===== src/rtl/sm_color_classifier.sv =====
// TCS3200 colour classifier: windows each sweep against three reference signatures,
// debounces the class over consecutive sweeps, and flags a fault when sweeps stop arriving.
module sm_color_classifier #(
   parameter int W       = 21,
   parameter int TOL     = 200,
   parameter int CONFIRM = 4,
   parameter int TIMEOUT = 5000000,
   parameter logic [4*W-1:0] REF_RED   = {21'd1010, 21'd1370, 21'd1543, 21'd480},
   parameter logic [4*W-1:0] REF_GREEN = {21'd1510, 21'd1400, 21'd1390, 21'd500},
   parameter logic [4*W-1:0] REF_BLUE  = {21'd1800, 21'd970, 21'd1630, 21'd485}
) (
   input  logic         clk_50M,
   input  logic         reset,
   input  logic [W-1:0] red_cnt,
   input  logic [W-1:0] blue_cnt,
   input  logic [W-1:0] green_cnt,
   input  logic [W-1:0] clear_cnt,
   input  logic         cnt_valid,
   output logic [1:0]   color_code,
   output logic         red_led,
   output logic         green_led,
   output logic         blue_led,
   output logic         color_changed,
   output logic         sensor_fault
);

   localparam int WP = W + 1;
   localparam int TW = $clog2(TIMEOUT + 1);
   localparam int RW = 4;
   localparam logic [W:0]    TOL_W   = WP'(TOL);
   localparam logic [TW-1:0] TMO_MAX = TW'(TIMEOUT);
   localparam logic [TW-1:0] TMO_PRE = TW'(TIMEOUT - 1);
   localparam logic [RW-1:0] RUN_MAX = RW'(CONFIRM);

   // Window bounds are computed one bit wider so ref+TOL never wraps; ref-TOL floors at 0.
   function automatic logic in_window(input logic [W-1:0] cnt, input logic [W-1:0] ref_v);
      logic [W:0] lo;
      logic [W:0] hi;
      hi = {1'b0, ref_v} + TOL_W;
      lo = ({1'b0, ref_v} > TOL_W) ? ({1'b0, ref_v} - TOL_W) : '0;
      return ({1'b0, cnt} > lo) && ({1'b0, cnt} < hi);
   endfunction

   function automatic logic [3:0] sig_flags(input logic [W-1:0] r, input logic [W-1:0] b,
                                            input logic [W-1:0] g, input logic [W-1:0] c,
                                            input logic [4*W-1:0] sig);
      return {in_window(r, sig[4*W-1:3*W]), in_window(b, sig[3*W-1:2*W]),
              in_window(g, sig[2*W-1:W]),   in_window(c, sig[W-1:0])};
   endfunction

   logic [W-1:0]  s1_r, s1_b, s1_g, s1_c;
   logic          s1_v;
   logic [3:0]    s2_red_f, s2_green_f, s2_blue_f;
   logic          s2_zero, s2_v;
   logic [1:0]    cand;
   logic [RW-1:0] run;
   logic [TW-1:0] tmo_cnt;
   logic          tmo_hit;
   logic [1:0]    cls;
   logic [RW-1:0] run_nxt;

   // Stage 0: counts are sampled only on the strobe; there is no back-pressure.
   always_ff @(posedge clk_50M or posedge reset) begin
      if (reset) begin
         s1_v <= 1'b0;
         s1_r <= '0;
         s1_b <= '0;
         s1_g <= '0;
         s1_c <= '0;
      end else begin
         s1_v <= cnt_valid;
         if (cnt_valid) begin
            s1_r <= red_cnt;
            s1_b <= blue_cnt;
            s1_g <= green_cnt;
            s1_c <= clear_cnt;
         end
      end
   end

   always_ff @(posedge clk_50M or posedge reset) begin
      if (reset) begin
         s2_v       <= 1'b0;
         s2_red_f   <= '0;
         s2_green_f <= '0;
         s2_blue_f  <= '0;
         s2_zero    <= 1'b0;
      end else begin
         s2_v       <= s1_v;
         s2_red_f   <= sig_flags(s1_r, s1_b, s1_g, s1_c, REF_RED);
         s2_green_f <= sig_flags(s1_r, s1_b, s1_g, s1_c, REF_GREEN);
         s2_blue_f  <= sig_flags(s1_r, s1_b, s1_g, s1_c, REF_BLUE);
         s2_zero    <= (s1_r == '0) || (s1_b == '0) || (s1_g == '0) || (s1_c == '0);
      end
   end

   always_comb begin
      cls = 2'd0;
      if (!s2_zero) begin
         if (&s2_red_f)
            cls = 2'd1;
         else if (&s2_green_f)
            cls = 2'd2;
         else if (&s2_blue_f)
            cls = 2'd3;
      end
      if (cls == cand)
         run_nxt = (run == RUN_MAX) ? run : run + 1'b1;
      else
         run_nxt = RW'(1);
   end

   assign tmo_hit = !cnt_valid && (tmo_cnt == TMO_PRE);

   always_ff @(posedge clk_50M or posedge reset) begin
      if (reset)
         tmo_cnt <= '0;
      else if (cnt_valid)
         tmo_cnt <= '0;
      else if (tmo_cnt != TMO_MAX)
         tmo_cnt <= tmo_cnt + 1'b1;
   end

   // A timeout on the same edge as a stage-2 sample takes precedence over the debounce.
   always_ff @(posedge clk_50M or posedge reset) begin
      if (reset) begin
         cand          <= 2'd0;
         run           <= '0;
         color_code    <= 2'd0;
         red_led       <= 1'b0;
         green_led     <= 1'b0;
         blue_led      <= 1'b0;
         color_changed <= 1'b0;
         sensor_fault  <= 1'b0;
      end else begin
         color_changed <= 1'b0;
         if (cnt_valid)
            sensor_fault <= 1'b0;
         if (tmo_hit) begin
            sensor_fault  <= 1'b1;
            cand          <= 2'd0;
            run           <= '0;
            color_code    <= 2'd0;
            red_led       <= 1'b0;
            green_led     <= 1'b0;
            blue_led      <= 1'b0;
            color_changed <= (color_code != 2'd0);
         end else if (s2_v) begin
            cand <= cls;
            run  <= run_nxt;
            if ((run_nxt == RUN_MAX) && (cls != color_code)) begin
               color_code    <= cls;
               red_led       <= (cls == 2'd1);
               green_led     <= (cls == 2'd2);
               blue_led      <= (cls == 2'd3);
               color_changed <= 1'b1;
            end
         end
      end
   end

endmodule


===== config.mk =====
export PLATFORM = asap7
export DESIGN_NAME = sm_color_classifier
export DESIGN_NICKNAME = d
export VERILOG_FILES = /design/src/rtl/sm_color_classifier.sv
export SDC_FILE = /design/constraint.sdc
export NUM_CORES = 1
export LEC_CHECK = 0
export ABC_AREA = 1
export BUFFER_PORTS_ARGS = -buffer_cell BUFx2_ASAP7_75t_R
export CORE_ASPECT_RATIO = 1.4
export CORE_UTILIZATION = 55
export CORNER = TC
export DETAILED_ROUTE_END_ITERATION = 10
export GPL_TIMING_DRIVEN = 1
export PLACE_DENSITY = 0.76
export SYNTH_ARGS = -nofsm -noshare
export SYNTH_HDL_FRONTEND = slang
export SYNTH_SLANG_ARGS = --single-unit

===== constraint.sdc =====
# times in ps, capacitances in fF
create_clock -name clk_50M -period 840 [get_ports clk_50M]
set_input_delay 84 -clock clk_50M [delete_from_list [all_inputs] [get_ports clk_50M]]
set_output_delay 84 -clock clk_50M [all_outputs]
set_load 5 [all_outputs]

-- Word level (Yosys, flattened, before mapping)
Cells that the tools add are included.
Widths: inputs -> output; s select.
- register bits: 135
- input port bits: 87
- output and inout bits: 7
- add/sub/neg operators: 2
- $lt $le $gt $ge: 24
- equality and inequality tests: 9
- mux-type cells: 29
- reductions and logical operators: 31
- operators with widths (operator ; number):
    $lt 21x11->1 const B ; 9
    $gt 21x11->1 const B ; 7
    $logic_not 21->1 ; 4
    $gt 21x9->1 const B ; 3
    $lt 21x10->1 const B ; 3
    $mux 23 ; 2
    $gt 21x10->1 const B ; 2
    $add 23x1->23 const B ; 1
    $eq 23x23->1 const B ; 1
    $ne 23x23->1 const B ; 1
    $mux 2 ; 9
    $mux 4 ; 4
    $logic_and 1x1->1 ; 14
    $mux 1 ; 14
    $reduce_and 4->1 ; 3
    $reduce_bool 2->1 ; 5
    $eq 4x3->1 const B ; 2
    $add 4x1->4 const B ; 1
    $eq 2x2->1 const B ; 2
    $logic_or 1x1->1 ; 3
    $eq 2x1->1 const B ; 1
    $eq 2x2->1 ; 1
    $ne 2x2->1 ; 1
    $reduce_and 2->1 ; 1
    $logic_not 1->1 ; 1

-- Depth between registers and ports, before layout
Gate-level depths: netlist (run 1).
- depth after elaboration: 12
- gate-level depth with buffers: 10
- depth with buffers taken out: 9

-- Worst setup path before layout (run 1)
Ideal clock, no wire load.
- kind: input to register
- start: input cnt_valid
- end: register blue_led
- data arrival time: 261.7 ps
- required time: 817.7 ps
- setup slack: 556.1 ps
- stages: 8
- cell sequence: BUFx3 > INVx3 > AND3x1 > AND3x1 > NAND2x1 > INVx1 > OAI21x1 > NAND2x2
- cells in the longest elaborated chain, start to end: 4
- elaborated cells between the ends (all ways): 6
- classes of those cells: 1 x mux; 5 x reduce/logical
- ends and longest elaborated chain (element ; line ; source):
    start: declaration ; 18 ; input logic cnt_valid,
    $logic_not 1->1 (*) ; 113 ; assign tmo_hit = !cnt_valid && (tmo_cnt == TMO_PRE);
    $logic_and 1x1->1 (*) ; 113 ;
    $reduce_bool 2->1 (no source line) ; -- ;
    $reduce_and 2->1 (no source line) ; -- ;
    end signal: assignment ; 155 ; blue_led <= (cls == 2'd3);
    end: declaration ; 22 ; output logic blue_led,
Mark *: on every way between the ends. The rest lies on a longest branch, timed or not.
A chain may end at the register's enable or synchronous reset.

-- Worst setup path in the final report (run 1)
- start: register s2_zero
- end: register red_led
- cells in the longest elaborated chain, start to end: 7
- elaborated cells between the ends (all ways): 12
- classes of those cells: 4 x eq/ne; 5 x mux; 3 x reduce/logical
- ends and longest elaborated chain (element ; line ; source):
    start: declaration ; 54 ; logic s2_zero, s2_v;
    start signal: assignment ; 93 ; s2_zero <= (s1_r == '0) || (s1_b == '0) || (s1_g == '0) || (s1_c == '0);
    $mux 2 (*) ; 99 ; if (!s2_zero) begin
    $eq 2x2->1 ; 107 ; if (cls == cand)
    $mux 4 ; 107 ;
    $eq 4x3->1 ; 151 ; if ((run_nxt == RUN_MAX) && (cls != color_code)) begin
    $logic_and 1x1->1 ; 151 ;
    $reduce_bool 2->1 (no source line) ; -- ;
    $reduce_and 2->1 (no source line) ; -- ;
    end signal: assignment ; 153 ; red_led <= (cls == 2'd1);
    end: declaration ; 20 ; output logic red_led,
Mark *: on every way between the ends. The rest lies on a longest branch, timed or not. The select of a mux whose other input is x is not followed.

==> results of run 1 <==
final timing paths:
path / slack, ps / to / from
max: 524 / red_led$_DFFE_PP0P_ / s2_zero$_DFF_PP0_
min: 17 / s1_r[5]$_DFFE_PP0P_ / red_cnt[5]
max reg2reg: 524 / red_led$_DFFE_PP0P_ / s2_zero$_DFF_PP0_
min reg2reg: 44 / s2_v$_DFF_PP0_ / s1_v$_DFF_PP0_
max in group asynchronous: 641 / s1_g[2]$_DFFE_PP0P_ / reset
min in group asynchronous: 39 / tmo_cnt[8]$_DFFE_PP0P_ / reset
per-stage QoR:
| step | std cells | hold WS [ps] | setup slack [ps] |
|---|---|---|---|
| after floorplan | 879 | 46.6 | 392 |
| after global placement | 1070 | 47.2 | 467 |
| after detailed placement | 1070 | 47.6 | 464 |
| after CTS | 1102 | 16.1 | 525 |
| after global routing | 1102 | 10.9 | 511 |
| final | 1102 | 16.8 | 524 |
per-layer routing:
metal,vias up,global-route usage
M4,64,0.0306
M1,2794,-
M3,282,0.206
M6,0,0
M7,-,0
M5,0,0.0318
M2,3787,0.186
power groups by stage:
| stage | registers (µW) | clock network [µW] | logic, µW |
|---|---|---|---|
| 2_1_floorplan | 173 | 0 | 75.0 |
| 3_3_place_gp | 176 | 0 | 87.9 |
| 3_5_place_dp | 176 | 0 | 88.7 |
| 4_1_cts | 173 | 194 | 88.9 |
| 5_1_grt | 174 | 200 | 94.0 |
| 6_report | 173 | 192 | 88.9 |
layout make-up:
cell class / count / area [µm²]
fill: 1040 / 63.6
tie: 135 / 5.90
clock inverter: 8 / 0.729
clock buffer: 24 / 4.55
inverter: 94 / 4.29
timing repair buffer: 95 / 7.06
tap: 120 / 3.50
sequential: 135 / 51.2
multi-input combinational: 491 / 48.2
cell usage in the layout, fill, tap and decap left out, drive strengths merged, types with 7 or more instances in the layout:
cell type	Yosys	final
INV	94	102
OR3	20	20
BUF	24	119
OAI21	22	22
NOR2	124	124
AND4	20	20
AOI211	8	8
OA211	7	7
OA21	17	17
OR4	9	9
DFFASRHQN	135	135
AND3	34	34
NAND2	53	53
AOI21	15	15
TIEHI	1	135
AND5	8	8
AND2	22	22
AO21	107	107
cell families (layout without fill, tap and decap cells):
family / after synthesis / after routing / share of synthesized area
AO/OA/AOI/OAI: 182 / 182 / 0.175
AND/OR/NAND/NOR: 302 / 302 / 0.271
flip-flops: 135 / 135 / 0.485
other: 1 / 135 / 0.000415
XOR/XNOR: 7 / 7 / 0.0106
buffers and inverters: 118 / 221 / 0.0576
state kept, by name, summed over array words and instances (netlist names), 4 cells and up:
signal,cells
s2_blue_f,4
s2_green_f,4
s1_c,21
run,4
tmo_cnt,23
s1_b,21
s1_r,21
s2_red_f,4
s1_g,21
==> metrics.md, run 1 <==
| Metric | Value |
|---|---|
| Total GRT Usage | `0.0931` |
| Finished Cell Area | `125 µm²` |
| Pwr Total | `454 µW` |
| CTS sink count | `135` |
| IO Pins | `94` |
| TritonCTS clock tree | `done` |
| Startpoint Class | `register` |
| Post-detail-place hpwl | `1390 µm` |
| CP top delay family | `flip-flops` |
| CTS-repair resized insts | `0` |
| CP Capture Type | `register` |
| 1st-pass router iterations | `6` |
| Via count | `approximately 7000` |
| Max Fanout on Critical Path | `6` |
| Sw Share | `0.322` |
| Cell Rows | `60` |
| Distinct cells, synth | `37` |
| Critical path buffers and inverters | `2` |
| Worst-Margin Slew | `a little over 300 ps` |
| Clock share of power | `0.423` |
| M4 wire len | `132 µm` |
| Routed length on M3 | `1010 µm` |
| Final Cycle Share | `0.377` |
| Crit path time final | `316 ps` |
| Die X | `between 10 and 15 µm` |
| Vias per cell | `6.29` |
| Post-CTS Setup Inserts | `0` |
| Wire per inst | `approximately 1.7 µm` |
| R2R depth | `9` |
| Deepest clock path buffer count | `2` |
| Unrepaired setup endpoints after global routing | `no` |
| Drt drc | `0` |
| DRT iter0 DRCs | `148` |
| Initial core utilization | `0.558` |
| CP Depth | `9` |
| Root Driver | `BUFx4` |
| Yosys reg bits | `135` |
| CTS buffer count | `17` |
| CP max stage delay | `92 ps` |
| Clock latency on the worst-skew pair | `between 80 and 90 ps` |
| Mapped Cells | `around 750` |
| Routed Antenna Nets | `0` |
| Final setup skew | `6.91 ps` |
| Sequential cell area fraction in the yosys report | `0.485` |
| H-tree depth | `4` |
| Post-layout util | `0.664` |
| Critical path class | `register to register` |
| Final setup violating endpoints | `0` |
| GP Congestion | `0.553` |
| Internal Power | `307 µW` |
| Comb pwr share | `0.196` |
| Largest net degree at the start of global routing | `125` |
| Cell taking the most area after synthesis | `DFFASRHQNx1` |
| Layout cell share with drive strength beyond 1 | `0.205` |
| Area delta synth->final | `18.9%` |
| Placed Area | `approximately 120 µm²` |
| Top sig layer | `M5` |
| Max_slew headroom | `0.0524` |
| Synth top area cells | `DFFASRHQNx1 (49%), NOR2x1 (9.8%), AO21x1 (8.9%)` |
| Hold buffer count at cts | `0` |
| Synthesized cell area | `105 µm²` |
| Wire length on M2 | `617 µm` |
| Max Fclk | `~3200 MHz` |
| Cells on Worst Hold Path | `2` |
| Post-synth top cells | `DFFASRHQNx1 (135), NOR2x1 (118), AO21x1 (107)` |
| HP Class | `input port to register` |
| Yosys warning count | `1` |
| Worst Path Arrival | `378 ps` |
| Prevailing post-synth register cell | `DFFASRHQNx1` |
| CTS clk-pin slew, worst paths | `16 ps` |
| Die Footprint | `252 µm²` |
| IR Drop Worst-Case VDD | `1.50 mV` |
| Post-synth ARST share | `1.00` |
| Syn Area/Cell | `0.142 µm²` |
| CP max-delay cell | `DFFASRHQNx1` |
| First-pass GRT wire length | `around 3000 µm` |
| Final-report hold violation count | `0` |
| Data required time of the critical path | `902 ps` |
| I/O Buffers | `93` |
| DIE HEIGHT | `18.4 µm` |
| Core footprint | `189 µm²` |
| Post-route setup TNS | `0 ps` |
| Final #Nets | `around 1100` |
| Pwr per Cell Area | `between 3000 and 4000 mW/mm²` |
| Fin. max-slew vios | `0` |
| Grt ovf | `0` |
| NetSw | `~150 µW` |
| Sequential share of power | `0.382` |
| ANT cells | `0` |
| Number of max-cap violations | `0` |
| Status | `complete, no violations` |
| Most frequent CP cell | `AOI21x1` |
| Vias in the first global route | `6818` |
| DRT Wirelength | `1830 µm` |
| CP cell instances | `INVx5, AOI21x1, OAI21x1, XOR2x2, INVx2, AOI21x1, AOI21x1, NAND2x1, NAND2x2` |
| Static leakage | `0.0802 µW` |
| Top-count cell post-synth | `DFFASRHQNx1` |
| Post-synth top area share | `0.485` |
Note: power is estimated with default switching activity, not from simulation.
==> run 2: changes to the inputs <==
==> constraint.sdc (replaced) <==
# times in ps, capacitances in fF
create_clock -name clk_50M -period 294 [get_ports clk_50M]
set_input_delay 29.4 -clock clk_50M [delete_from_list [all_inputs] [get_ports clk_50M]]
set_output_delay 29.4 -clock clk_50M [all_outputs]
set_load 5 [all_outputs]
==> metrics.md, run 2 (same netlist as run 1, synthesis figures left out) <==
| Metric | Value |
|---|---|
| CP Capture Type | `register` |
| Wire per inst | `1.66 µm (about the same)` |
| Worst-Margin Slew | `192 ps (-111 ps)` |
| I/O Buffers | `93 (unchanged)` |
| DRT iter0 DRCs | `214 (+45%)` |
| Post-layout util | `0.777 (+0.114)` |
| H-tree depth | `4 (unchanged)` |
| Max Fanout on Critical Path | `6 (unchanged)` |
| Total GRT Usage | `0.110 (+0.0171)` |
| CTS sink count | `135 (unchanged)` |
| Root Driver | `BUFx4` |
| CP top delay family | `simple AND/OR/NAND/NOR gates` |
| Cell Rows | `60 (unchanged)` |
| Worst R2R Setup Slack | `9 ps (-515 ps)` |
| TritonCTS clock tree | `done` |
| Vias per cell | `6.21 (-1.1%)` |
| Clock latency on the worst-skew pair | `85 ps (about the same)` |
| CP max stage delay | `62 ps (-30 ps)` |
| Critical path buffers and inverters | `1 (-1)` |
| Placement Setup Slack | `8.18 ps (-456 ps)` |
| Most frequent CP cell | `AOI21x1` |
| Unrepaired setup endpoints after global routing | `no` |
| Post-detail-place hpwl | `1420 µm (+1.9%)` |
| RR Startpoint | `s2_green_f[1]$_DFF_PP0_` |
| Grt ovf | `0 (unchanged)` |
| Final #Nets | `1335 (+26%)` |
| Fin worst setup slack | `8.59 ps (-515 ps)` |
| Deepest clock path buffer count | `2 (unchanged)` |
| CP max-delay cell | `DFFASRHQNx1` |
| Max Fclk | `3500 MHz (+11%)` |
| IR Drop Worst-Case VDD | `3.61 mV (+140%)` |
| R2R depth | `9 (unchanged)` |
| Vias in the first global route | `8132 (+19%)` |
| Number of max-cap violations | `0 (unchanged)` |
| Routed length on M3 | `1330 µm (+32%)` |
| Crit path time final | `285 ps (-31.0 ps)` |
| Die X | `13.7 µm (unchanged)` |
| Core footprint | `189 µm² (unchanged)` |
| Initial core utilization | `0.558 (unchanged)` |
| DRT Wirelength | `2290 µm (+25%)` |
| ANT cells | `0 (unchanged)` |
| Routed Antenna Nets | `0 (unchanged)` |
| CP cell instances | `NOR2x2, AND2x2, OAI21x1, XOR2x2, INVx2, AOI21x1, AOI21x1, NAND2x1, NAND2x2` |
| Worst hold start | `clear_cnt[16]` |
| Commonest cells after routing, fill and taps aside | `BUFx2 (351), DFFASRHQNx1 (135), TIEHIx1 (135)` |
| Wire length on M2 | `695 µm (+13%)` |
| Largest register FFs | `23 (unchanged)` |
| Via count | `8575 (+24%)` |
| Final-report hold violation count | `0 (unchanged)` |
| Area delta synth->final | `39.2%` |
| Static leakage | `0.103 µW (+29%)` |
| CTS clk-pin slew, worst paths | `16 ps (about the same)` |
| CTS-repair resized insts | `0 (unchanged)` |
| Drt drc | `0 (unchanged)` |
| Reg with most FFs | `tmo_cnt` |
| Data required time of the critical path | `356 ps (-546 ps)` |
| Fin. max-slew vios | `0 (unchanged)` |
| Cells on Worst Hold Path | `5 (+3)` |
| Die Footprint | `252 µm² (unchanged)` |
| Layout cell share with drive strength beyond 1 | `0.380 (+0.175)` |
| Finished Cell Area | `147 µm² (+17%)` |
| HP Class | `input port to register` |
| Hold Path End | `s1_c[16]$_DFFE_PP0P_` |
| Status | `complete, no violations` |
| DIE HEIGHT | `18.4 µm (unchanged)` |
| First-pass GRT wire length | `3670 µm (+19%)` |
| Final setup violating endpoints | `0 (unchanged)` |
| Final Cycle Share | `0.971 (+0.594)` |
| Startpoint Class | `register` |
| Critical path class | `register to register` |
| Worst Path Arrival | `347 ps (-31 ps)` |
| IO Pins | `94 (unchanged)` |
| GP Congestion | `0.561 (+1.4%)` |
| Largest net degree at the start of global routing | `178 (+42%)` |
| Pwr Total | `1410 µW (+210%)` |
| Max_slew headroom | `0.400 (+0.347)` |
| M4 wire len | `187 µm (+42%)` |
| CTS buffer count | `17 (unchanged)` |
| Final setup skew | `7.56 ps (+0.642 ps)` |
| Commonest non-fill, non-tap cell in the layout | `BUFx2` |
| Pwr per Cell Area | `9600 mW/mm² (+170%)` |
| Post-route setup TNS | `0 ps (unchanged)` |
| Placed Area | `122 µm² (+1.5%)` |
| Reg-to-Reg End | `red_led$_DFFE_PP0P_` |
| 1st-pass router iterations | `4 (-2)` |
[run 2: changes by cell type in the layout (fill, tap and decap cells not counted), sizes merged]
| cell | before | now |
|---|---|---|
| INV | 102 | 97 |
| BUF | 119 | 402 |
[run 2: how the worst max path moves through the flow]
stage,startpoint,endpoint,cells after the start,slack [ps]
2_1_floorplan,s2_zero$_DFF_PP0_,blue_led$_DFFE_PP0P_,10,21
3_3_place_gp,s2_blue_f[3]$_DFF_PP0_,green_led$_DFFE_PP0P_,9,14
3_5_place_dp,s2_blue_f[3]$_DFF_PP0_,red_led$_DFFE_PP0P_,9,8
4_1_cts,s2_blue_f[3]$_DFF_PP0_,red_led$_DFFE_PP0P_,9,7
5_1_grt,s2_blue_f[3]$_DFF_PP0_,blue_led$_DFFE_PP0P_,9,0.5
6_report,s2_green_f[1]$_DFF_PP0_,red_led$_DFFE_PP0P_,9,9
[run 2: repair_timing]
item                       4_1_cts  5_1_grt
hold endpoints to repair       137       68
setup buffers                    0        3
setup endpoints to repair        0        3
hold buffers                   226       31
[run 2: metal layers]
metal  vias to the layer above  GRT usage  share of wire
M7                           -          0              0
M6                           0          0              0
M5                           0     0.0323          0.033
M4                          75     0.0296          0.082
M3                         519      0.258           0.58
M2                        4630      0.214           0.30
M1                        3351          -              -
[run 2: power breakdown]
part	internal (µW)	switching, µW
Sequential	442	49.9
Combinational	169	172
Clock	365	212
Total	975	435
[run 2: layout make-up]
type / count / area [µm²]
inverters: 94 / 4.29
multi-input cells: 491 / 48.2
clock inverters: 3 / 0.277
well taps: 120 / 3.50
clock buffers: 28 / 5.23
flip-flops and latches: 135 / 51.2
fillers: 827 / 42.1
repair buffers: 374 / 28.3
tie cells: 135 / 5.90
[run 2: worst reg2reg max path: stages (launching register included)]
cell and delay, ps:
DFFASRHQNx1 62, NOR2x2 17, AND2x2 25, OAI21x1 31
XOR2x2 39, INVx2 9, AOI21x1 11, AOI21x1 33
NAND2x1 22, NAND2x2 16
[run 2: metrics by stage]
step / hold WS (ps) / std cells
after floorplan: 19.0 / 879
after global placement: 47.3 / 1088
after detailed placement: 47.3 / 1088
after CTS: -33.8 / 1345
after global routing: 9.50 / 1380
final: 14.1 / 1380
==> run 3: changes to the inputs <==
--- a/config.mk
+++ b/config.mk
@@ -5,14 +5,14 @@
 export SDC_FILE = /design/constraint.sdc
 export NUM_CORES = 1
 export LEC_CHECK = 0
-export ABC_AREA = 1
 export BUFFER_PORTS_ARGS = -buffer_cell BUFx2_ASAP7_75t_R
 export CORE_ASPECT_RATIO = 1.4
+export CORE_MARGIN = 1.2
 export CORE_UTILIZATION = 55
 export CORNER = TC
 export DETAILED_ROUTE_END_ITERATION = 10
 export GPL_TIMING_DRIVEN = 1
-export PLACE_DENSITY = 0.76
+export PLACE_DENSITY = 0.77
 export SYNTH_ARGS = -nofsm -noshare
 export SYNTH_HDL_FRONTEND = slang
 export SYNTH_SLANG_ARGS = --single-unit
==> metrics.md, run 3 <==
| Metric | Value |
|---|---|
| Area delta synth->final | `42.9%` |
| Max_slew headroom | `0.567 (+0.167)` |
| Crit path time final | `308 ps (+22.4 ps)` |
| Fin worst setup slack | `-13.8 ps (-22.4 ps)` |
| 1st-pass router iterations | `4 (unchanged)` |
| Initial core utilization | `0.567 (+0.00858)` |
| ANT cells | `0 (unchanged)` |
| CP max-delay cell | `DFFASRHQNx1` |
| Critical path buffers and inverters | `0 (-1)` |
| Core footprint | `178 µm² (-6.0%)` |
| Worst-Margin Slew | `139 ps (-53.5 ps)` |
| Most frequent CP cell | `OR3x1` |
| Fill count | `685 (-17%)` |
| Startpoint Class | `register` |
| Commonest cells after routing, fill and taps aside | `BUFx2 (336), DFFASRHQNx1 (135), TIEHIx1 (135)` |
| Yosys warning count | `1 (unchanged)` |
| Number of max-cap violations | `0 (unchanged)` |
| Final setup violating endpoints | `10 (+10)` |
| CTS buffer count | `17 (unchanged)` |
| Synthesized cell area | `101 µm² (-4.6%)` |
| Data required time of the critical path | `358 ps (+2 ps)` |
| Grt ovf | `0 (unchanged)` |
| XOR/XNOR share of the synthesized area | `0.0143 (+0.00370)` |
| Largest net degree at the start of global routing | `54 (-70%)` |
| HP Class | `input port to asynchronous set/reset pin` |
| Die X | `13.8 µm (+0.94%)` |
| Final setup skew | `7.46 ps (-0.0979 ps)` |
| TritonCTS clock tree | `done` |
| Placed Area | `119 µm² (-2.5%)` |
| Post-layout util | `0.810 (+0.0326)` |
| IO Pins | `94 (unchanged)` |
| Prevailing post-synth register cell | `DFFASRHQNx1` |
| DIE HEIGHT | `18.4 µm (+0.11%)` |
| Pwr Total | `1320 µW (-6.6%)` |
| Pwr per Cell Area | `9160 mW/mm² (-4.6%)` |
| Dpl cells | `1034 (-5.0%)` |
| Distinct cells, synth | `30 (-19%)` |
| Vias in the first global route | `8124 (-0.098%)` |
| Failing checks | `negative setup slack` |
| Critical path class | `register to register` |
| Commonest non-fill, non-tap cell in the layout | `BUFx2` |
| Yosys reg bits | `135 (unchanged)` |
| GP Congestion | `0.582 (+3.8%)` |
| CP top delay family | `simple AND/OR/NAND/NOR gates` |
| Max Fanout on Critical Path | `4 (-2)` |
| Clock latency on the worst-skew pair | `86 ps (about the same)` |
| Fin. max-slew vios | `0 (unchanged)` |
| Deepest clock path buffer count | `2 (unchanged)` |
| Largest register FFs | `23 (unchanged)` |
| Multi-input combinational cell area | `45.6 µm² (-5.4%)` |
| Root Driver | `BUFx4` |
| Routed Antenna Nets | `0 (unchanged)` |
| Status | `finished, violations left` |
| Static leakage | `0.109 µW (+6.1%)` |
| CP Capture Type | `register` |
| CTS clk-pin slew, worst paths | `16 ps (about the same)` |
| Post-synth top area share | `0.508 (+0.0233)` |
| FF/Latch Area | `51.2 µm² (unchanged)` |
| Adder-Cell Fraction of Synth Area | `0 (unchanged)` |
| Layout cell share with drive strength beyond 1 | `0.493 (+0.113)` |
| I/O Buffers | `93 (unchanged)` |
| DRT iter0 DRCs | `247 (+15%)` |
| R2R depth | `6 (-3)` |
| Non-filler cells, final | `1321 (-4.3%)` |
| Unrepaired setup endpoints after global routing | `yes` |
| Post-synth ARST share | `1.00 (unchanged)` |
| Reg with most FFs | `tmo_cnt` |
| Top-count cell post-synth | `DFFASRHQNx1` |
| Worst Path Arrival | `372 ps (+25 ps)` |
| IR Drop Worst-Case VDD | `4.76 mV (+32%)` |
| RR Startpoint | `tmo_cnt[4]$_DFFE_PP0P_` |
| Wire per inst | `1.85 µm (+11%)` |
| Syn Area/Cell | `0.149 µm² (+5.3%)` |
| Mapped Cells | `675 (-9.4%)` |
| Drt drc | `0 (unchanged)` |
| Final Cycle Share | `1.05 (+0.0761)` |
| Via count | `8615 (+0.47%)` |
| Sequential cell area fraction in the yosys report | `0.508 (+0.0233)` |
| Cell Rows | `58 (-3.3%)` |
| First-pass GRT wire length | `3750 µm (+2.3%)` |
| Max Fclk | `3250 MHz (-7.3%)` |
| H-tree depth | `4 (unchanged)` |
| Area fraction in compound gates after synthesis | `0.171 (-0.00420)` |
| CP max stage delay | `60 ps (-2 ps)` |
| Total GRT Usage | `0.110 (-0.000320)` |
| Cell taking the most area after synthesis | `DFFASRHQNx1` |
| Reg-to-Reg End | `tmo_cnt[22]$_DFFE_PP0P_` |
| Vias per cell | `6.52 (+5.0%)` |
| Final-report hold violation count | `0 (unchanged)` |
| Simple-gate share of the synthesized area | `0.259 (-0.0118)` |
| Post-detail-place hpwl | `1460 µm (+2.7%)` |
| Final #Nets | `1279 (-4.2%)` |
| CTS sink count | `135 (unchanged)` |
| Finished Cell Area | `144 µm² (-2.1%)` |
| Worst R2R Setup Slack | `-14 ps (-22 ps)` |
| Post-synth top cells | `DFFASRHQNx1 (135), NAND2x1 (103), OA21x2 (97)` |
| Synth top area cells | `DFFASRHQNx1 (51%), OA21x2 (9.8%), NAND2x1 (9.0%)` |
| CP cell instances | `OR5x1, OR4x1, OR3x1, OR3x1, XOR2x2, AND2x2` |
| Main combinational cell family by area after synthesis | `simple AND/OR/NAND/NOR gates` |
| Die Footprint | `255 µm² (+1.1%)` |
| DRT Wirelength | `2440 µm (+6.6%)` |
## run 3: cell types whose count changed after synthesis, moves of 10 or more
cell	before	now
NOR2x1	118	13
AO21x1	107	26
OA21x2	17	97
NAND2x1	48	103
INVx1	89	52
AND2x2	20	32
OAI21x1	22	11
BUFx2	22	32
## run 3: per-stage QoR
step,setup TNS [ps],setup WS (ps),hold WS (ps)
final,-70.0,-13.8,2.28
after global routing,-166,-21.5,-0.783
after CTS,-61.8,-15.2,0.00458
after detailed placement,-72.3,-16.9,45.1
after global placement,-30.7,-14.1,45.2
after floorplan,-288,-61.0,19.0
## run 3: kinds of logic after synthesis
family                    count (synthesis)
AOI/OAI and AO/OA                       162
DFF                                     135
other                                     1
xor gates and xnor gates                  9
buffers and inverters                    85
and+or+nand+nor                         283
## run 3: power breakdown
part,internal (µW),switching [µW]
sequential,454,51.7
combinational,154,121
clock,281,256
total,889,428
## run 3: cell type report
type / count / share of cell area
Timing Repair Buffer: 396 / 0.210
Clock buffer: 18 / 0.0248
Clock inverter: 14 / 0.0115
Tap cell: 116 / 0.0235
Multi-Input combinational cell: 455 / 0.317
Tie cell: 135 / 0.0411
Sequential cell: 135 / 0.356
Inverter: 52 / 0.0166
## run 3: how the worst max path moves through the flow
stage	end	slack [ps]	depth (start not counted)	startpoint
after global routing	tmo_cnt[22]$_DFFE_PP0P_	-22	6	tmo_cnt[4]$_DFFE_PP0P_
final	tmo_cnt[22]$_DFFE_PP0P_	-14	6	tmo_cnt[4]$_DFFE_PP0P_
after CTS	tmo_cnt[22]$_DFFE_PP0P_	-15	6	tmo_cnt[0]$_DFFE_PP0P_
after floorplan	tmo_cnt[19]$_DFFE_PP0P_	-61	7	tmo_cnt[0]$_DFFE_PP0P_
after global placement	tmo_cnt[19]$_DFFE_PP0P_	-14	6	tmo_cnt[9]$_DFFE_PP0P_
after detailed placement	tmo_cnt[19]$_DFFE_PP0P_	-17	6	tmo_cnt[9]$_DFFE_PP0P_
## run 3: layer usage
metal / share of wire / GRT usage / routed length (µm)
M5: 0.040 / 0.0306 / 98
M6: 0 / 0 / 0
M2: 0.30 / 0.213 / 723
M4: 0.078 / 0.0289 / 190
M3: 0.59 / 0.259 / 1430
M7: 0 / 0 / 0
## run 3: repair_timing
action | in CTS | in global routing
setup buffers | 4 | 7
pin swaps | 14 | 15
endpoints found under the hold margin | 142 | 34
cloned | 0 | 1
hold buffers | 209 | 34
resized for setup | 3 | 12
setup endpoints to repair | 19 | 22
## run 3: tightest hold or removal path: stages
cell and delay (ps):
BUFx2 15, BUFx2 17, BUFx2 20, INVx4 40
